**config.mk**
```make
export PLATFORM = asap7
export DESIGN_NAME = ddr_lane_engine_flat
export DESIGN_NICKNAME = d
export VERILOG_FILES = /design/src/rtl/ddr_lane_if.sv /design/src/rtl/ddr_lane_engine.sv /design/src/flat_wrapper.sv
export SDC_FILE = /design/constraint.sdc
export NUM_CORES = 1
export LEC_CHECK = 0
export BUFFER_PORTS_ARGS = -buffer_cell BUFx4_ASAP7_75t_R
export CAP_MARGIN = 20
export CORE_ASPECT_RATIO = 0.8
export CORE_UTILIZATION = 35
export CORNER = BC
export CTS_CLUSTER_DIAMETER = 15
export DETAILED_ROUTE_END_ITERATION = 8
export PLACE_DENSITY_LB_ADDON = 0.05
export SETUP_SLACK_MARGIN = 15.0
export SYNTH_ARGS = -nofsm -noshare
export SYNTH_HDL_FRONTEND = slang
export SYNTH_SLANG_ARGS = --single-unit
```
**constraint.sdc**
```tcl
# times in ps, capacitances in fF
create_clock -name clk -period 530 [get_ports clk]
set_input_delay 106 -clock clk [delete_from_list [all_inputs] [get_ports clk]]
set_output_delay 106 -clock clk [all_outputs]
set_load 10 [all_outputs]
```
**src/rtl/ddr_lane_if.sv**
```systemverilog
// Bundles the game-side controls and display-side results of the note-lane engine.
// The master drives tick/spawn/inject/key; the slave (the engine) returns grid/score/combo/pulses.
interface ddr_lane_if #(
  parameter int LANES        = 4,
  parameter int DEPTH        = 8,
  parameter int SCORE_DIGITS = 4
);
  logic                      tick;
  logic                      spawn_en;
  logic [LANES-1:0]          inject;
  logic [LANES-1:0]          key;
  logic [LANES*DEPTH-1:0]    grid;
  logic [SCORE_DIGITS*4-1:0] score;
  logic [7:0]                combo;
  logic                      hit_pulse;
  logic                      miss_pulse;

  modport master (
    output tick, spawn_en, inject, key,
    input  grid, score, combo, hit_pulse, miss_pulse
  );

  modport slave (
    input  tick, spawn_en, inject, key,
    output grid, score, combo, hit_pulse, miss_pulse
  );
endinterface

```
**src/rtl/ddr_lane_engine.sv**
```systemverilog
// Note-lane engine: falling-note shift registers, hit-window judging, BCD score and combo.
// Define SCORE_PENALTY_EN to make misses subtract from the score (saturating at zero).
module ddr_lane_engine #(
  parameter int LANES        = 4,
  parameter int DEPTH        = 8,
  parameter int HIT_ROWS     = 2,
  parameter int LFSR_W       = 10,
  parameter int LFSR_SEED    = 1,
  parameter int SCORE_DIGITS = 4
) (
  input logic       clk,
  input logic       reset,
  ddr_lane_if.slave bus
);

  localparam int GW = LANES * DEPTH;
  localparam int SW = SCORE_DIGITS * 4;

  // Maximal-length Fibonacci feedback taps, bit i set means LFSR bit i feeds the XOR
  function automatic logic [31:0] tap_mask(input int w);
    case (w)
      32'd4:   tap_mask = 32'h0000_000C;
      32'd5:   tap_mask = 32'h0000_0014;
      32'd6:   tap_mask = 32'h0000_0030;
      32'd7:   tap_mask = 32'h0000_0060;
      32'd8:   tap_mask = 32'h0000_00B8;
      32'd9:   tap_mask = 32'h0000_0110;
      32'd10:  tap_mask = 32'h0000_0240;
      32'd11:  tap_mask = 32'h0000_0500;
      32'd12:  tap_mask = 32'h0000_0829;
      32'd13:  tap_mask = 32'h0000_100D;
      32'd14:  tap_mask = 32'h0000_2015;
      32'd15:  tap_mask = 32'h0000_6000;
      32'd16:  tap_mask = 32'h0000_D008;
      default: tap_mask = 32'h0001_2000;
    endcase
  endfunction

  localparam logic [31:0]       TAPS_ALL = tap_mask(LFSR_W);
  localparam logic [LFSR_W-1:0] TAPS     = TAPS_ALL[LFSR_W-1:0];

  function automatic logic [4:0] popcnt(input logic [LANES-1:0] v);
    logic [4:0] c;
    c = 5'd0;
    for (int i = 0; i < LANES; i++) c = c + {4'd0, v[i]};
    return c;
  endfunction

  function automatic logic [SW-1:0] bcd_add(input logic [SW-1:0] s, input logic [4:0] amt);
    logic [3:0]    d0, d1, ad;
    logic [4:0]    a;
    logic          c;
    logic [SW-1:0] r;
    d0 = 4'(amt % 5'd10);
    d1 = 4'(amt / 5'd10);
    c  = 1'b0;
    r  = s;
    for (int i = 0; i < SCORE_DIGITS; i++) begin
      ad = (i == 0) ? d0 : ((i == 1) ? d1 : 4'd0);
      a  = {1'b0, s[i*4 +: 4]} + {1'b0, ad} + {4'd0, c};
      if (a > 5'd9) begin
        a = a - 5'd10;
        c = 1'b1;
      end else begin
        c = 1'b0;
      end
      r[i*4 +: 4] = a[3:0];
    end
    if (c || (SCORE_DIGITS < 2 && d1 != 4'd0)) r = {SCORE_DIGITS{4'h9}};
    return r;
  endfunction

`ifdef SCORE_PENALTY_EN
  function automatic logic [SW-1:0] bcd_sub(input logic [SW-1:0] s, input logic [4:0] amt);
    logic [3:0]    d0, d1, sd;
    logic [4:0]    a;
    logic          b;
    logic [SW-1:0] r;
    d0 = 4'(amt % 5'd10);
    d1 = 4'(amt / 5'd10);
    b  = 1'b0;
    r  = s;
    for (int i = 0; i < SCORE_DIGITS; i++) begin
      sd = (i == 0) ? d0 : ((i == 1) ? d1 : 4'd0);
      a  = {1'b0, s[i*4 +: 4]} - {1'b0, sd} - {4'd0, b};
      if (a[4]) begin
        a = a + 5'd10;
        b = 1'b1;
      end else begin
        b = 1'b0;
      end
      r[i*4 +: 4] = a[3:0];
    end
    if (b || (SCORE_DIGITS < 2 && d1 != 4'd0)) r = '0;
    return r;
  endfunction
`endif

  logic [GW-1:0]     grid_r, clr_s, kept_s, grid_next_s;
  logic [SW-1:0]     score_r, score_next_s;
  logic [7:0]        combo_r, combo_next_s;
  logic              hit_r, miss_r;
  logic [LFSR_W-1:0] lfsr_r, lfsr_next_s;
  logic [LANES-1:0]  key_q_r, press_s, hit_s, bad_s, exit_s, spawn_s, row0_s;
  logic [4:0]        h_s, m_s;

  // Judge presses: each press clears the lowest note inside the hit window or is a bad press
  always_comb begin
    press_s = bus.key & ~key_q_r;
    clr_s   = '0;
    hit_s   = '0;
    bad_s   = '0;
    for (int l = 0; l < LANES; l++) begin
      for (int r = DEPTH - 1; r >= DEPTH - HIT_ROWS; r--) begin
        if (press_s[l] && grid_r[l*DEPTH + r] && !hit_s[l]) begin
          clr_s[l*DEPTH + r] = 1'b1;
          hit_s[l]           = 1'b1;
        end else begin
          clr_s[l*DEPTH + r] = 1'b0;
        end
      end
      bad_s[l] = press_s[l] & ~hit_s[l];
    end
  end

  // Advance lanes on tick; the cleared grid is shifted so a hit note never counts as a miss
  always_comb begin
    logic [DEPTH-1:0] lane_v;
    lane_v      = '0;
    kept_s      = grid_r & ~clr_s;
    lfsr_next_s = {lfsr_r[LFSR_W-2:0], ^(lfsr_r & TAPS)};
    grid_next_s = kept_s;
    for (int l = 0; l < LANES; l++) begin
      spawn_s[l] = bus.spawn_en && lfsr_r[LFSR_W-1] &&
                   ((32'(lfsr_r[LFSR_W-2:0]) % LANES) == l);
      row0_s[l]  = bus.inject[l] | spawn_s[l];
      exit_s[l]  = bus.tick & kept_s[l*DEPTH + DEPTH - 1];
      lane_v     = kept_s[l*DEPTH +: DEPTH];
      if (bus.tick) begin
        grid_next_s[l*DEPTH +: DEPTH] = (lane_v << 1) | DEPTH'(row0_s[l]);
      end else begin
        grid_next_s[l*DEPTH +: DEPTH] = lane_v;
      end
    end
  end

  // Per-cycle hit/miss totals drive score and combo
  always_comb begin
    logic [8:0] sum;
    h_s = popcnt(hit_s);
    m_s = popcnt(bad_s) + popcnt(exit_s);
    sum = {1'b0, combo_r} + {4'd0, h_s};
`ifdef SCORE_PENALTY_EN
    if (h_s >= m_s) begin
      score_next_s = bcd_add(score_r, h_s - m_s);
    end else begin
      score_next_s = bcd_sub(score_r, m_s - h_s);
    end
`else
    score_next_s = bcd_add(score_r, h_s);
`endif
    if (m_s != 5'd0) begin
      combo_next_s = 8'd0;
    end else if (sum > 9'd255) begin
      combo_next_s = 8'd255;
    end else begin
      combo_next_s = sum[7:0];
    end
  end

  // State registers; reset wins over tick and key
  always_ff @(posedge clk) begin
    if (!reset) begin
      grid_r  <= '0;
      score_r <= '0;
      combo_r <= 8'd0;
      hit_r   <= 1'b0;
      miss_r  <= 1'b0;
      lfsr_r  <= LFSR_W'(LFSR_SEED);
      key_q_r <= '0;
    end else begin
      grid_r  <= grid_next_s;
      score_r <= score_next_s;
      combo_r <= combo_next_s;
      hit_r   <= (h_s != 5'd0);
      miss_r  <= (m_s != 5'd0);
      key_q_r <= bus.key;
      if (bus.tick) begin
        lfsr_r <= lfsr_next_s;
      end else begin
        lfsr_r <= lfsr_r;
      end
    end
  end

  assign bus.grid       = grid_r;
  assign bus.score      = score_r;
  assign bus.combo      = combo_r;
  assign bus.hit_pulse  = hit_r;
  assign bus.miss_pulse = miss_r;

endmodule

```
**src/flat_wrapper.sv**
```systemverilog
// flat-port wrapper written by rule: the top's interface ports become plain ports
module ddr_lane_engine_flat 
#(
  parameter int LANES        = 4,
  parameter int DEPTH        = 8,
  parameter int HIT_ROWS     = 2,
  parameter int LFSR_W       = 10,
  parameter int LFSR_SEED    = 1,
  parameter int SCORE_DIGITS = 4
)
  (clk, reset, bus_tick, bus_spawn_en, bus_inject, bus_key, bus_grid, bus_score, bus_combo, bus_hit_pulse, bus_miss_pulse);
  ddr_lane_if #(.LANES(LANES), .DEPTH(DEPTH), .SCORE_DIGITS(SCORE_DIGITS)) bus_i ();
  input logic clk;
  input logic reset;
  input wire logic [$bits(bus_i.tick)-1:0] bus_tick;
  input wire logic [$bits(bus_i.spawn_en)-1:0] bus_spawn_en;
  input wire logic [$bits(bus_i.inject)-1:0] bus_inject;
  input wire logic [$bits(bus_i.key)-1:0] bus_key;
  output wire logic [$bits(bus_i.grid)-1:0] bus_grid;
  output wire logic [$bits(bus_i.score)-1:0] bus_score;
  output wire logic [$bits(bus_i.combo)-1:0] bus_combo;
  output wire logic [$bits(bus_i.hit_pulse)-1:0] bus_hit_pulse;
  output wire logic [$bits(bus_i.miss_pulse)-1:0] bus_miss_pulse;
  assign bus_i.tick = bus_tick;
  assign bus_i.spawn_en = bus_spawn_en;
  assign bus_i.inject = bus_inject;
  assign bus_i.key = bus_key;
  assign bus_grid = bus_i.grid;
  assign bus_score = bus_i.score;
  assign bus_combo = bus_i.combo;
  assign bus_hit_pulse = bus_i.hit_pulse;
  assign bus_miss_pulse = bus_i.miss_pulse;
  ddr_lane_engine #(.LANES(LANES), .DEPTH(DEPTH), .HIT_ROWS(HIT_ROWS), .LFSR_W(LFSR_W), .LFSR_SEED(LFSR_SEED), .SCORE_DIGITS(SCORE_DIGITS)) u_core (.clk(clk), .reset(reset), .bus(bus_i));
endmodule
```
## Yosys cells after proc, flatten, opt, wreduce, memory -nomap -nowiden

Cells that the tools add are included.

| operators by class | value |
|---|---|
| order comparisons | 5 |
| eq/ne operators | 3 |
| divide/modulo/power cells | 2 |
| reductions and logical operators | 27 |
| multiplexer cells | 26 |
| add/subtract/negate cells | 20 |
| bitwise gates (word level) | 25 |

Operators with widths:

| kind | count |
|---|---|
| $mux W8 | 5 |
| $add A5 B1 Y5 | 7 |
| $and A32 B32 Y32 | 1 |
| $logic_not A32 Y1 | 1 |
| $not A32 Y32 | 1 |
| $or A8 B1 Y8 | 4 |
| $gt A5 B4 Y1 const B | 4 |
| $logic_and A1 B1 Y1 | 17 |
| $mux W1 | 16 |
| $mux W16 | 1 |
| $mux W4 | 4 |
| $sub A4 B4 Y4 const B | 4 |
| $add A4 B1 Y5 | 2 |
| $add A4 B4 Y5 | 2 |
| $reduce_bool A5 Y1 | 2 |
| $reduce_xor A10 Y1 | 1 |
| $add A8 B5 Y9 | 1 |
| $gt A9 B8 Y1 const B | 1 |
| $and A1 B1 Y1 | 8 |
| $add A1 B1 Y2 | 3 |
| $add A5 B5 Y5 | 1 |
| $div A5 B4 Y5 const B | 1 |
| $mod A5 B4 Y5 const B | 1 |
| $not A1 Y1 | 5 |
| other kinds (7) | 15 |

| word-level totals | value |
|---|---|
| flip-flop bits (word level) | 72 |
| input bits | 12 |

## Logic depth before layout (Yosys ltp)

Gate-level depths: netlist (run 1).

| logic depth | value |
|---|---|
| word-level depth | 24 |
| depth in mapped cells | 16 |

## Worst setup path before layout (run 1)

No wires, ideal clock.

| timing | value |
|---|---|
| kind | input port to flip-flop |
| start | input bus_key[0] |
| end | register u_core.score_r[6], in the netlist u_core.bus.score[6] |
| path slack | 33.8 ps |
| setup time | 15.4 ps |
| path buffers | 0 |
| arrival time | 480.8 ps |
| cell stages on the path | 14 |
| path through | AND2x2 -> AND2x2 -> FAx1 -> INVx1 -> AND3x1 -> AOI21x1 -> INVx1 -> FAx1 -> INVx1 -> AND3x2 -> AO221x2 -> AND2x4 -> OA21x2 -> AND4x2 |

| between the ends | value |
|---|---|
| longest elaborated chain between the ends | 23 |
| elaborated cells between the ends (all ways) | 28 |

Ends and longest elaborated chain:

| what | line | text |
|---|---|---|
| from (decl) | flat_wrapper.sv:18 | `input wire logic [$bits(bus_i.key)-1:0] bus_key;` |
| $and A4 B4 Y4 (*) | ddr_lane_engine.sv:109 | `press_s = bus.key & ~key_q_r;` |
| $logic_and A1 B1 Y1 | ddr_lane_engine.sv:115 | `if (press_s[l] && grid_r[l*DEPTH + r] && !hit_s[l]) begin` |
| $mux W1 | ddr_lane_engine.sv:115 |  |
| $logic_not A1 Y1 | ddr_lane_engine.sv:115 |  |
| $logic_and A1 B1 Y1 | ddr_lane_engine.sv:115 |  |
| $mux W1 (*) | ddr_lane_engine.sv:115 |  |
| $add A1 B1 Y2 (*) | ddr_lane_engine.sv:45 | `for (int i = 0; i < LANES; i++) c = c + {4'd0, v[i]};` |
| $add A5 B1 Y5 (*) (2 in series) | ddr_lane_engine.sv:45 |  |
| [... 6 more ...] | - |  |
| $mux W1 | ddr_lane_engine.sv:61 | `if (a > 5'd9) begin` |
| $add A4 B1 Y5 | ddr_lane_engine.sv:60 | `a = {1'b0, s[i*4 +: 4]} + {1'b0, ad} + {4'd0, c};` |
| $gt A5 B4 Y1 | ddr_lane_engine.sv:61 |  |
| $mux W1 | ddr_lane_engine.sv:61 |  |
| $add A4 B1 Y5 | ddr_lane_engine.sv:60 |  |
| $gt A5 B4 Y1 | ddr_lane_engine.sv:61 |  |
| $mux W1 | ddr_lane_engine.sv:61 |  |
| $reduce_or A2 Y1 (no source line) | - |  |
| to (signal assigned) | ddr_lane_engine.sv:183 | `score_r <= score_next_s;` |
| to (decl) | ddr_lane_engine.sv:100 | `logic [SW-1:0] score_r, score_next_s;` |

Every way passes the cells marked *; elsewhere a longest branch is shown, timed or not.
A chain may end at the register's enable or synchronous reset.

## Final worst setup path (run 1)

| timing | value |
|---|---|
| start | input bus_key[3] |
| end | register u_core.score_r[7], in the netlist u_core.bus.score[7] |

| between the ends | value |
|---|---|
| longest elaborated chain between the ends | 21 |
| elaborated cells between the ends (all ways) | 26 |

Ends and longest elaborated chain:

| what | line | text |
|---|---|---|
| $and A4 B4 Y4 (*) | ddr_lane_engine.sv:109 |  |
| $logic_and A1 B1 Y1 | ddr_lane_engine.sv:115 |  |
| $mux W1 | ddr_lane_engine.sv:115 |  |
| $logic_not A1 Y1 | ddr_lane_engine.sv:115 |  |
| $logic_and A1 B1 Y1 | ddr_lane_engine.sv:115 |  |
| $mux W1 (*) | ddr_lane_engine.sv:115 |  |
| $add A5 B1 Y5 (*) | ddr_lane_engine.sv:45 |  |
| $mod A5 B4 Y5 | ddr_lane_engine.sv:54 | `d0 = 4'(amt % 5'd10);` |
| [... 5 more ...] | - |  |
| $mux W1 | ddr_lane_engine.sv:61 |  |
| $add A4 B1 Y5 | ddr_lane_engine.sv:60 |  |
| $gt A5 B4 Y1 | ddr_lane_engine.sv:61 |  |
| $mux W1 | ddr_lane_engine.sv:61 |  |
| $add A4 B1 Y5 | ddr_lane_engine.sv:60 |  |
| $gt A5 B4 Y1 | ddr_lane_engine.sv:61 |  |
| $mux W1 | ddr_lane_engine.sv:61 |  |
| $mux W16 (*) | ddr_lane_engine.sv:69 | `if (c \|\| (SCORE_DIGITS < 2 && d1 != 4'd0)) r = {SCORE_DIGITS{4'h9}};` |

Marked as above.

==> impl_metrics.toml, run 1 <==
[yosys]
yosys_register_bits = 72
yosysWarnings = 1
syn_avg_cell_area_um2 = 0.126
async_flop_share_pct = 0
synthesis.instances = 424
ys_dominant_reg_cell = "DFFHQNx1_ASAP7_75t_R"
mappedNetlistArea_um2 = 53.5
yosysUniqueCellTypes = 39
synth_sequential_area_ratio_pct = 39.2
syn-num-nets = 441

[run]
max_cap_viol_count = 0

[routing]
detail_route.vias_per_cell = 6.55
detail_route.iter0.violations = 86
wire_per_inst_um = 1.82
wl_mm = 1.04
vias = 3746
detail_route.drc_violations = 0
m3_wirelength_um = 438
detail_route.first_pass.iterations = 4
wl_m4_um = 88
drt.antenna.violating_nets = 0
m2_routed_wirelength_after_detailed_routing_um = 476

[power_and_ir_drop]
power.switching_fraction_pct = 28.8
power_frac_clock_pct = 28.8
pwr-share-comb_pct = 17.9
power_report.internal_total_uw = 295
powerDensity_mw_per_mm2 = 6560
power_uw = 415
switching_pwr_uw = 119
seqPwrFrac_pct = 53.3
leakage_nw = 42.2
irDropWorstVdd_mv = 1.91

[clock_network]
clock_tree.htree_level_count = 3
worst_setup_hold_path_clk_slew_ps = 16
post_cts.repair.setup_buffers = 0
numCtsBuffers = 9
post_cts_hold_buffer_count = 0
cts-root-buf = "BUFx4_ASAP7_75t_R"
clk_path_buf_depth = 2
worst_skew_pair.late_latency_ps = 47
cts_tree = "built"
cts_num_sinks = 72
postCtsResizedCells = 0

[timing]
setup_slack_ps = 60.2
relSlewSlack_pct = 52.6
hold_viol_final = 0
report.final.slew_viol_count = 0
totalNegativeSetupSlack_ps = 0
max_freq_mhz = 2130
finalCriticalPeriod_ps = 470
finClkSkew_ps = 2.89
fin_crit_sh_pct = 88.6
unrepaired_setup_endpoints_after_global_routing = "no"
tightestPinTransition_ps = 152
report.final.setup_viol = 0

[worst_hold_path]
hp-start = "u_core.bus.combo[7]"
min_path_type = "register to register"

[worst_setup_path]
maximum_fanout_encountered_on_the_critical_timing_path = 9
cp_data_required_time_ps = 569
start_kind = "input port"
critical_path.reg2reg.startpoint = "u_core.bus.grid[6]"
arrival_ps = 509
critPathKind = "input port to register"
cp-startpoint = "bus_key[3]"
crit_path_end_kind = "register"

[final_layout]
final.fill_count = 770
multi_input_area_um2 = 28.0
register_area_um2 = 21.0
layout.cells.most_common = "BUFx4_ASAP7_75t_R"
final_layout_size_suffix_gt1_share_pct = 42.3
design.final.nets = 507
most-common-layout-cells = "BUFx4_ASAP7_75t_R (78), INVx1_ASAP7_75t_R (75), DFFHQNx1_ASAP7_75t_R (72), NAND2x1_ASAP7_75t_R (42), OA211x2_ASAP7_75t_R (36)"
final_cells = 572
syn2layout_area_growth_pct = 18.0
layout.core_utilization_pct = 42.5
diodes = 0

[die]
core_area_um2 = 149
die_w_um = 15.8
io_pins = 70
die_area_um2 = 207
floorplan.initialDensity_pct = 36.0
die_h_um = 13.1
row_count = 40

[placed_design]
io_buffers = 69
setup_ws_pre_cts_ps = 6.24
finalWeightedCongestion = 0.527
numPlacedInstances = 559
hpwl_um = 769

[global_routing]
grt_pass1_vias = 3463
grt_first_pass_wirelength_mm = 1.66
grt-ovfl-total = 0
largest_net_degree_at_the_start_of_global_routing = 70
groute.usage.overall_pct = 6.35

[run_status]
outcome = "complete, no violations"
-- Yosys cell counts, drive strengths merged, types with 3 or more instances --
master  instances  area (um2)
INV            75        3.28
XOR2            4       0.642
OA211          36        4.20
FA              5        1.02
AND2           28        2.57
AND4            7       0.729
OAI21           5       0.583
NAND2          42        3.67
OR3            16        1.41
NOR2           16        1.40
AO221           4       0.598
OR2             8       0.729
OA21           28        2.86
XNOR2           7        1.12
DFFHQN         72        21.0
AO21           17        1.50
OA31            3       0.656
AOI21           5       0.583
BUF            17        1.24
AND3           15        1.33
-- cells by family (layout without fill, tap and decap cells) --
group           count (synthesis)  count (layout)  synth area share (%)
simple gates                  137             137                  23.6
compound gates                107             107                  23.5
buf+inv                        92             160                  8.44
flops                          72              72                  39.2
xor+xnor                       11              11                  3.30
fa+ha+maj                       5               5                  1.91
-- registers in the layout (all words and copies together), names as in the netlist --
signal and count:
u_core.bus.score 16, u_core.bus.hit_pulse 1, u_core.bus.combo 8, u_core.key_q_r 4
u_core.bus.grid 32, u_core.lfsr_r 10, u_core.bus.miss_pulse 1
-- path summary, 6_finish.rpt --
| kind | to | slack (ps) | cells past startpoint |
|---|---|---|---|
| min reg2reg | u_core.bus.combo[7] | 40 | 1 |
| max reg2reg | u_core.bus.score[7] | 79 | 15 |
| min | u_core.bus.combo[7] | 40 | 1 |
| max | u_core.bus.score[7] | 60 | 15 |
-- per-layer routing --
metal | GRT usage [%] | vias up | share of wire (%)
M7 | 0 | - | 0
M5 | 1.84 | 0 | 3.4
M4 | 3.20 | 45 | 8.5
M2 | 15.2 | 2011 | 46
M1 | - | 1524 | -
M6 | 0 | 0 | 0
M3 | 11.0 | 166 | 42
-- per-stage QoR --
stage	hold slack [ps]	area [um2]
global placement	40.1	61.9
detailed placement	40.1	61.9
global route	42.1	63.2
finish	40.1	63.2
CTS	40.4	63.2
floorplan	38.9	53.5
-- critical path: stages --
cell and delay (ps):
BUFx4_ASAP7_75t_R 17, OA211x2_ASAP7_75t_R 33, FAx1_ASAP7_75t_R 66, INVx1_ASAP7_75t_R 15, AND3x1_ASAP7_75t_R 24, AOI21x1_ASAP7_75t_R 13, INVx1_ASAP7_75t_R 19, FAx1_ASAP7_75t_R 20
XNOR2x2_ASAP7_75t_R 22, OR5x1_ASAP7_75t_R 42, AND3x2_ASAP7_75t_R 22, AO221x2_ASAP7_75t_R 31, AND2x4_ASAP7_75t_R 21, OAI21x1_ASAP7_75t_R 24, OA31x2_ASAP7_75t_R 29
-- area by class of cell --
type                       count  area share [%]
clock buffer                  12            1.87
clock inverter                 1           0.115
inverter                      75            5.19
multi-input combinational    260            44.3
sequential                    72            33.2
tap                           80            3.69
timing repair buffer          72            11.6
-- power groups by stage --
stage	sequential (mW)	combinational, mW	clock (mW)
CTS	0.221	0.0747	0.123
global placement	0.228	0.0746	0
finish	0.221	0.0743	0.119
detailed placement	0.228	0.0745	0
floorplan	0.227	0.0576	0
global route	0.222	0.0771	0.128
Power figures use the tool's default switching activity.
==> inputs of run 2 (changes only) <==
--- a/config.mk
+++ b/config.mk
@@ -13,6 +13,7 @@
 export CTS_CLUSTER_DIAMETER = 15
 export DETAILED_ROUTE_END_ITERATION = 8
 export PLACE_DENSITY_LB_ADDON = 0.05
+export REMOVE_ABC_BUFFERS = 1
 export SETUP_SLACK_MARGIN = 15.0
 export SYNTH_ARGS = -nofsm -noshare
 export SYNTH_HDL_FRONTEND = slang
==> run 2 against run 1 <==
Design area increased by 0.88%. Largest power group unchanged. Sequential cell count unchanged. Worst hold slack about the same.
==> impl_metrics.toml, run 2 (synthesis results as in run 1) <==
[run_status]
outcome = "complete, no violations"

[worst_hold_path]
min_path_type = "register to register"
hp-start = "u_core.bus.combo[7]"
worstHoldEndpoint = "u_core.bus.combo[7]"
holdPathStages = 1

[worst_setup_path]
critical_path.reg2reg.startpoint = "u_core.bus.grid[6]"
critPathKind = "input port to register"
crit_path_end_kind = "register"
start_kind = "input port"
cp_data_required_time_ps = 569
rr_endpoint = "u_core.bus.score[7]"
maximum_fanout_encountered_on_the_critical_timing_path = 9
worst-r2r-cell-count = 15
arrival_ps = 504
regToRegSetupSlack_ps = 87

[timing]
totalNegativeSetupSlack_ps = 0
fin_crit_sh_pct = 87.7
tightestPinTransition_ps = 128
unrepaired_setup_endpoints_after_global_routing = "no"
report.final.slew_viol_count = 0
finalCriticalPeriod_ps = 465
finClkSkew_ps = 2.66
report.final.setup_viol = 0
relSlewSlack_pct = 60.1
max_freq_mhz = 2150
hold_viol_final = 0

[final_layout]
diodes = 0
final_cells = 575
final.fill_count = 794
layout.cells.most_common = "BUFx4_ASAP7_75t_R"
syn2layout_area_growth_pct = 19.1
final_design_area_no_fill_um2 = 63.7
final_layout_size_suffix_gt1_share_pct = 42.6
largest_register_ffs = 32
design.final.nets = 507
most-common-layout-cells = "BUFx4_ASAP7_75t_R (78), INVx1_ASAP7_75t_R (75), DFFHQNx1_ASAP7_75t_R (72), NAND2x1_ASAP7_75t_R (42), OA211x2_ASAP7_75t_R (36)"

[clock_network]
cts-root-buf = "BUFx4_ASAP7_75t_R"
worst_setup_hold_path_clk_slew_ps = 18
clk_path_buf_depth = 2
cts_num_sinks = 72
clock_tree.htree_level_count = 3
post_cts_hold_buffer_count = 0
worst_skew_pair.late_latency_ps = 47
post_cts.repair.setup_buffers = 0
numCtsBuffers = 9
postCtsResizedCells = 0
cts_tree = "built"

[routing]
wire_per_inst_um = 1.72
detail_route.first_pass.iterations = 4
drt.antenna.violating_nets = 0
detail_route.vias_per_cell = 6.43
detail_route.drc_violations = 0
wl_m4_um = 89
detail_route.iter0.violations = 67
m3_wirelength_um = 440
m2_routed_wirelength_after_detailed_routing_um = 425
wl_um = 991
vias = 3695

[global_routing]
largest_net_degree_at_the_start_of_global_routing = 70
grt-ovfl-total = 0
gr_util_m4_pct = 3.35
grt.m2_usage_pct = 13.4
grt_pass1_vias = 3460
groute.usage.overall_pct = 6.07
use_m3_pct = 10.9
grt_first_pass_wirelength_mm = 1.59
grt-busiest-layer = "M2"

[run]
max_cap_viol_count = 0

[die]
row_count = 40
die_area_um2 = 207
io_pins = 70
floorplan.initialDensity_pct = 36.0
die_h_um = 13.1
die_w_um = 15.8
core_area_um2 = 149

[placed_design]
numPlacedInstances = 559
place_area_um2 = 61.9
io_buffers = 69
hpwl_um = 697
finalWeightedCongestion = 0.542

[power_and_ir_drop]
irDropWorstVdd_mv = 1.76
leakage_nw = 42.7
powerDensity_mw_per_mm2 = 7020
power_uw = 447
-- run 2: cell types whose count changed in the layout (fill, tap and decap cells not counted) --
cell,delta
BUFx12_ASAP7_75t_R,+2
BUFx4f_ASAP7_75t_R,-1
INVx5_ASAP7_75t_R,+2
-- run 2: how the worst max path moves through the flow --
stage / cells after the start / slack (ps) / startpoint / end
after floorplan: 14 / 34 / bus_key[0] / u_core.bus.score[6]
after global placement: 15 / 13 / bus_key[3] / u_core.bus.score[7]
after detailed placement: 15 / 9 / bus_key[3] / u_core.bus.score[7]
after CTS: 15 / 65 / bus_key[3] / u_core.bus.score[7]
after global routing: 16 / 53 / bus_key[0] / u_core.bus.score[7]
final: 15 / 65 / bus_key[3] / u_core.bus.score[7]
-- run 2: critical path, stage by stage --
cell and delay (ps):
BUFx4_ASAP7_75t_R 17, OA211x2_ASAP7_75t_R 33, FAx1_ASAP7_75t_R 66, INVx1_ASAP7_75t_R 15, AND3x1_ASAP7_75t_R 24, AOI21x1_ASAP7_75t_R 13, INVx1_ASAP7_75t_R 20, FAx1_ASAP7_75t_R 20
XNOR2x2_ASAP7_75t_R 23, OR5x1_ASAP7_75t_R 41, AND3x2_ASAP7_75t_R 21, AO221x2_ASAP7_75t_R 30, AND2x4_ASAP7_75t_R 21, OAI21x1_ASAP7_75t_R 22, OA31x2_ASAP7_75t_R 29
-- run 2: per-layer routing --
metal / share of wire (%) / up-vias
M7: 0 / -
M6: 0 / 0
M5: 3.5 / 0
M4: 9.0 / 44
M3: 44 / 145
M2: 43 / 1978
M1: - / 1528
-- run 2: where the power goes --
part           total [mW]  switching (mW)  internal, mW
sequential          0.221         0.00715         0.213
combinational      0.0739          0.0434        0.0304
clock               0.153          0.0781        0.0746
total               0.447           0.129         0.318
-- run 2: per-stage QoR --
step / worst slack [ps] / hold slack [ps] / utilization (%)
6_report: 65.3 / 40.1 / 42.9
5_1_grt: 53.0 / 42.2 / 42.9
4_1_cts: 65.1 / 40.3 / 42.9
3_5_place_dp: 9.50 / 40.2 / 41.6
3_3_place_gp: 12.5 / 39.7 / 41.6
2_1_floorplan: 33.8 / 38.9 / -
-- run 2: layout make-up --
cell class	instances	area, um2	share of cell area, %
multi-input cells	260	28.0	43.9
clock inverters	3	0.277	0.435
well taps	80	2.33	3.66
clock buffers	13	1.53	2.40
inverters	75	3.28	5.15
flip-flops and latches	72	21.0	32.9
repair buffers	72	7.30	11.5
==> inputs of run 3 (changes only) <==
--- a/config.mk
+++ b/config.mk
@@ -8,7 +8,7 @@
 export BUFFER_PORTS_ARGS = -buffer_cell BUFx4_ASAP7_75t_R
 export CAP_MARGIN = 20
 export CORE_ASPECT_RATIO = 0.8
-export CORE_UTILIZATION = 35
+export CORE_UTILIZATION = 57
 export CORNER = BC
 export CTS_CLUSTER_DIAMETER = 15
 export DETAILED_ROUTE_END_ITERATION = 8
==> run 3 against run 2 <==
Sequential cell count unchanged. Global-route usage up 2.6 points. Core utilization is 27 points higher. Critical endpoint unchanged. Largest cell class unchanged. Highest routed layer unchanged.
==> impl_metrics.toml, run 3 (synthesis results as in run 1) <==
[placed_design]
setup_ws_pre_cts_ps = 9.27
numPlacedInstances = 541
io_buffers = 69
finalWeightedCongestion = 0.544
place_area_um2 = 61.4
hpwl_um = 667

[worst_setup_path]
cp-startpoint = "bus_key[3]"
critical_path.endpoint = "u_core.bus.score[7]"
cpPeakStageDelay_ps = 67
crit_buf_inv = 3
maximum_fanout_encountered_on_the_critical_timing_path = 9
critical_path_depth = 15
critical_path.reg2reg.startpoint = "u_core.bus.grid[6]"
critPathKind = "input port to register"
regToRegSetupSlack_ps = 79
crit_path_end_kind = "register"
cp_data_required_time_ps = 568
cp_top_family = "compound AO/OA/AOI/OAI gates"
worst-r2r-cell-count = 15
arrival_ps = 509
rr_endpoint = "u_core.bus.score[7]"
crit_chain = "BUFx4, OA211x2, FAx1, INVx1, AND3x1, AOI21x1, INVx1, FAx1, XNOR2x2, OR5x1, AND3x2, AO221x2, AND2x4, OAI21x1, OA31x2"
start_kind = "input port"
slowest_cp_cell = "FAx1_ASAP7_75t_R"

[power_and_ir_drop]
irDropWorstVdd_mv = 3.02
leakage_nw = 42.7
pwr-share-comb_pct = 16.6
powerDensity_mw_per_mm2 = 7040
power_report.internal_total_uw = 318
power.switching_fraction_pct = 28.4
power_uw = 445
power_frac_clock_pct = 33.8
seqPwrFrac_pct = 49.7
switching_pwr_uw = 126

[routing]
drt.antenna.violating_nets = 0
vias = 3779
detail_route.first_pass.iterations = 3
detail_route.drc_violations = 0
detail_route.vias_per_cell = 6.78
detail_route.iter0.violations = 120
wl_um = 920
wire_per_inst_um = 1.65

[clock_network]
cts_tree = "built"
clock_tree.htree_level_count = 3
postCtsResizedCells = 0
numCtsBuffers = 9
cts-root-buf = "BUFx4_ASAP7_75t_R"
post_cts_hold_buffer_count = 0
worst_setup_hold_path_clk_slew_ps = 18
worst_skew_pair.late_latency_ps = 47
post_cts.repair.setup_buffers = 0
clk_path_buf_depth = 2
cts_num_sinks = 72

[die]
floorplan.initialDensity_pct = 59.2
die_w_um = 12.8
core_area_um2 = 90.4
die_area_um2 = 137
die_h_um = 10.7
row_count = 31
io_pins = 70

[final_layout]
final_layout_size_suffix_gt1_share_pct = 42.6
layout.core_utilization_pct = 69.9
register_area_um2 = 21.0
final_design_area_no_fill_um2 = 63.2
largest_register_ffs = 32
final_cells = 557
most-common-layout-cells = "BUFx4_ASAP7_75t_R (78), INVx1_ASAP7_75t_R (75), DFFHQNx1_ASAP7_75t_R (72), NAND2x1_ASAP7_75t_R (42), OA211x2_ASAP7_75t_R (36)"
final.fill_count = 491
layout.cells.most_common = "BUFx4_ASAP7_75t_R"
multi_input_area_um2 = 28.0
syn2layout_area_growth_pct = 18.1
design.final.nets = 507
diodes = 0

[timing]
unrepaired_setup_endpoints_after_global_routing = "no"
worst_hold_slack_ps = 40.1
finalCriticalPeriod_ps = 471
totalNegativeSetupSlack_ps = 0
hold_viol_final = 0
setup_slack_ps = 58.5
max_freq_mhz = 2120
tightestPinTransition_ps = 115
fin_crit_sh_pct = 89.0
finClkSkew_ps = 3.58
report.final.slew_viol_count = 0
report.final.setup_viol = 0
relSlewSlack_pct = 64.1

[global_routing]
grt_first_pass_wirelength_mm = 1.56
grt-ovfl-total = 0
grt_pass1_vias = 3632
largest_net_degree_at_the_start_of_global_routing = 70
groute.usage.overall_pct = 8.69

[run]
max_cap_viol_count = 0

[worst_hold_path]
min_path_type = "register to register"

[run_status]
outcome = "complete, no violations"
run 3: cell counts in the layout (fill, tap and decap cells not counted):
Identical to the previous run, type by type.
run 3: worst min-delay path by stage:
stage,from,slack (ps),cells after the start,end
final,u_core.bus.combo[7],40,1,u_core.bus.combo[7]
after global routing,u_core.bus.combo[7],42,1,u_core.bus.combo[7]
after CTS,u_core.bus.combo[7],41,1,u_core.bus.combo[7]
after detailed placement,u_core.bus.combo[7],40,1,u_core.bus.combo[7]
after global placement,u_core.bus.combo[7],40,1,u_core.bus.combo[7]
after floorplan,u_core.bus.combo[7],39,1,u_core.bus.combo[7]
run 3: power groups by stage:
| stage | clock (mW) | combinational, mW | sequential [mW] |
|---|---|---|---|
| 3_5_place_dp | 0 | 0.0738 | 0.228 |
| 2_1_floorplan | 0 | 0.0509 | 0.227 |
| 3_3_place_gp | 0 | 0.0733 | 0.228 |
| 4_1_cts | 0.153 | 0.0740 | 0.221 |
| 5_1_grt | 0.159 | 0.0765 | 0.221 |
| 6_report | 0.150 | 0.0736 | 0.221 |
run 3: final cells by class:
| class | instances | area share, % |
|---|---|---|
| multi-input cells | 260 | 44.3 |
| flip-flops and latches | 72 | 33.2 |
| well taps | 62 | 2.86 |
| repair buffers | 72 | 11.6 |
| clock inverters | 3 | 0.438 |
| clock buffers | 13 | 2.42 |
| inverters | 75 | 5.19 |
run 3: layer usage:
metal	vias to the layer above	GRT usage (%)	routed length (um)
M7	-	0	0
M6	0	0	0
M5	0	3.07	35
M4	48	4.13	88
M3	186	16.8	433
M2	2018	18.6	362
M1	1527	-	-
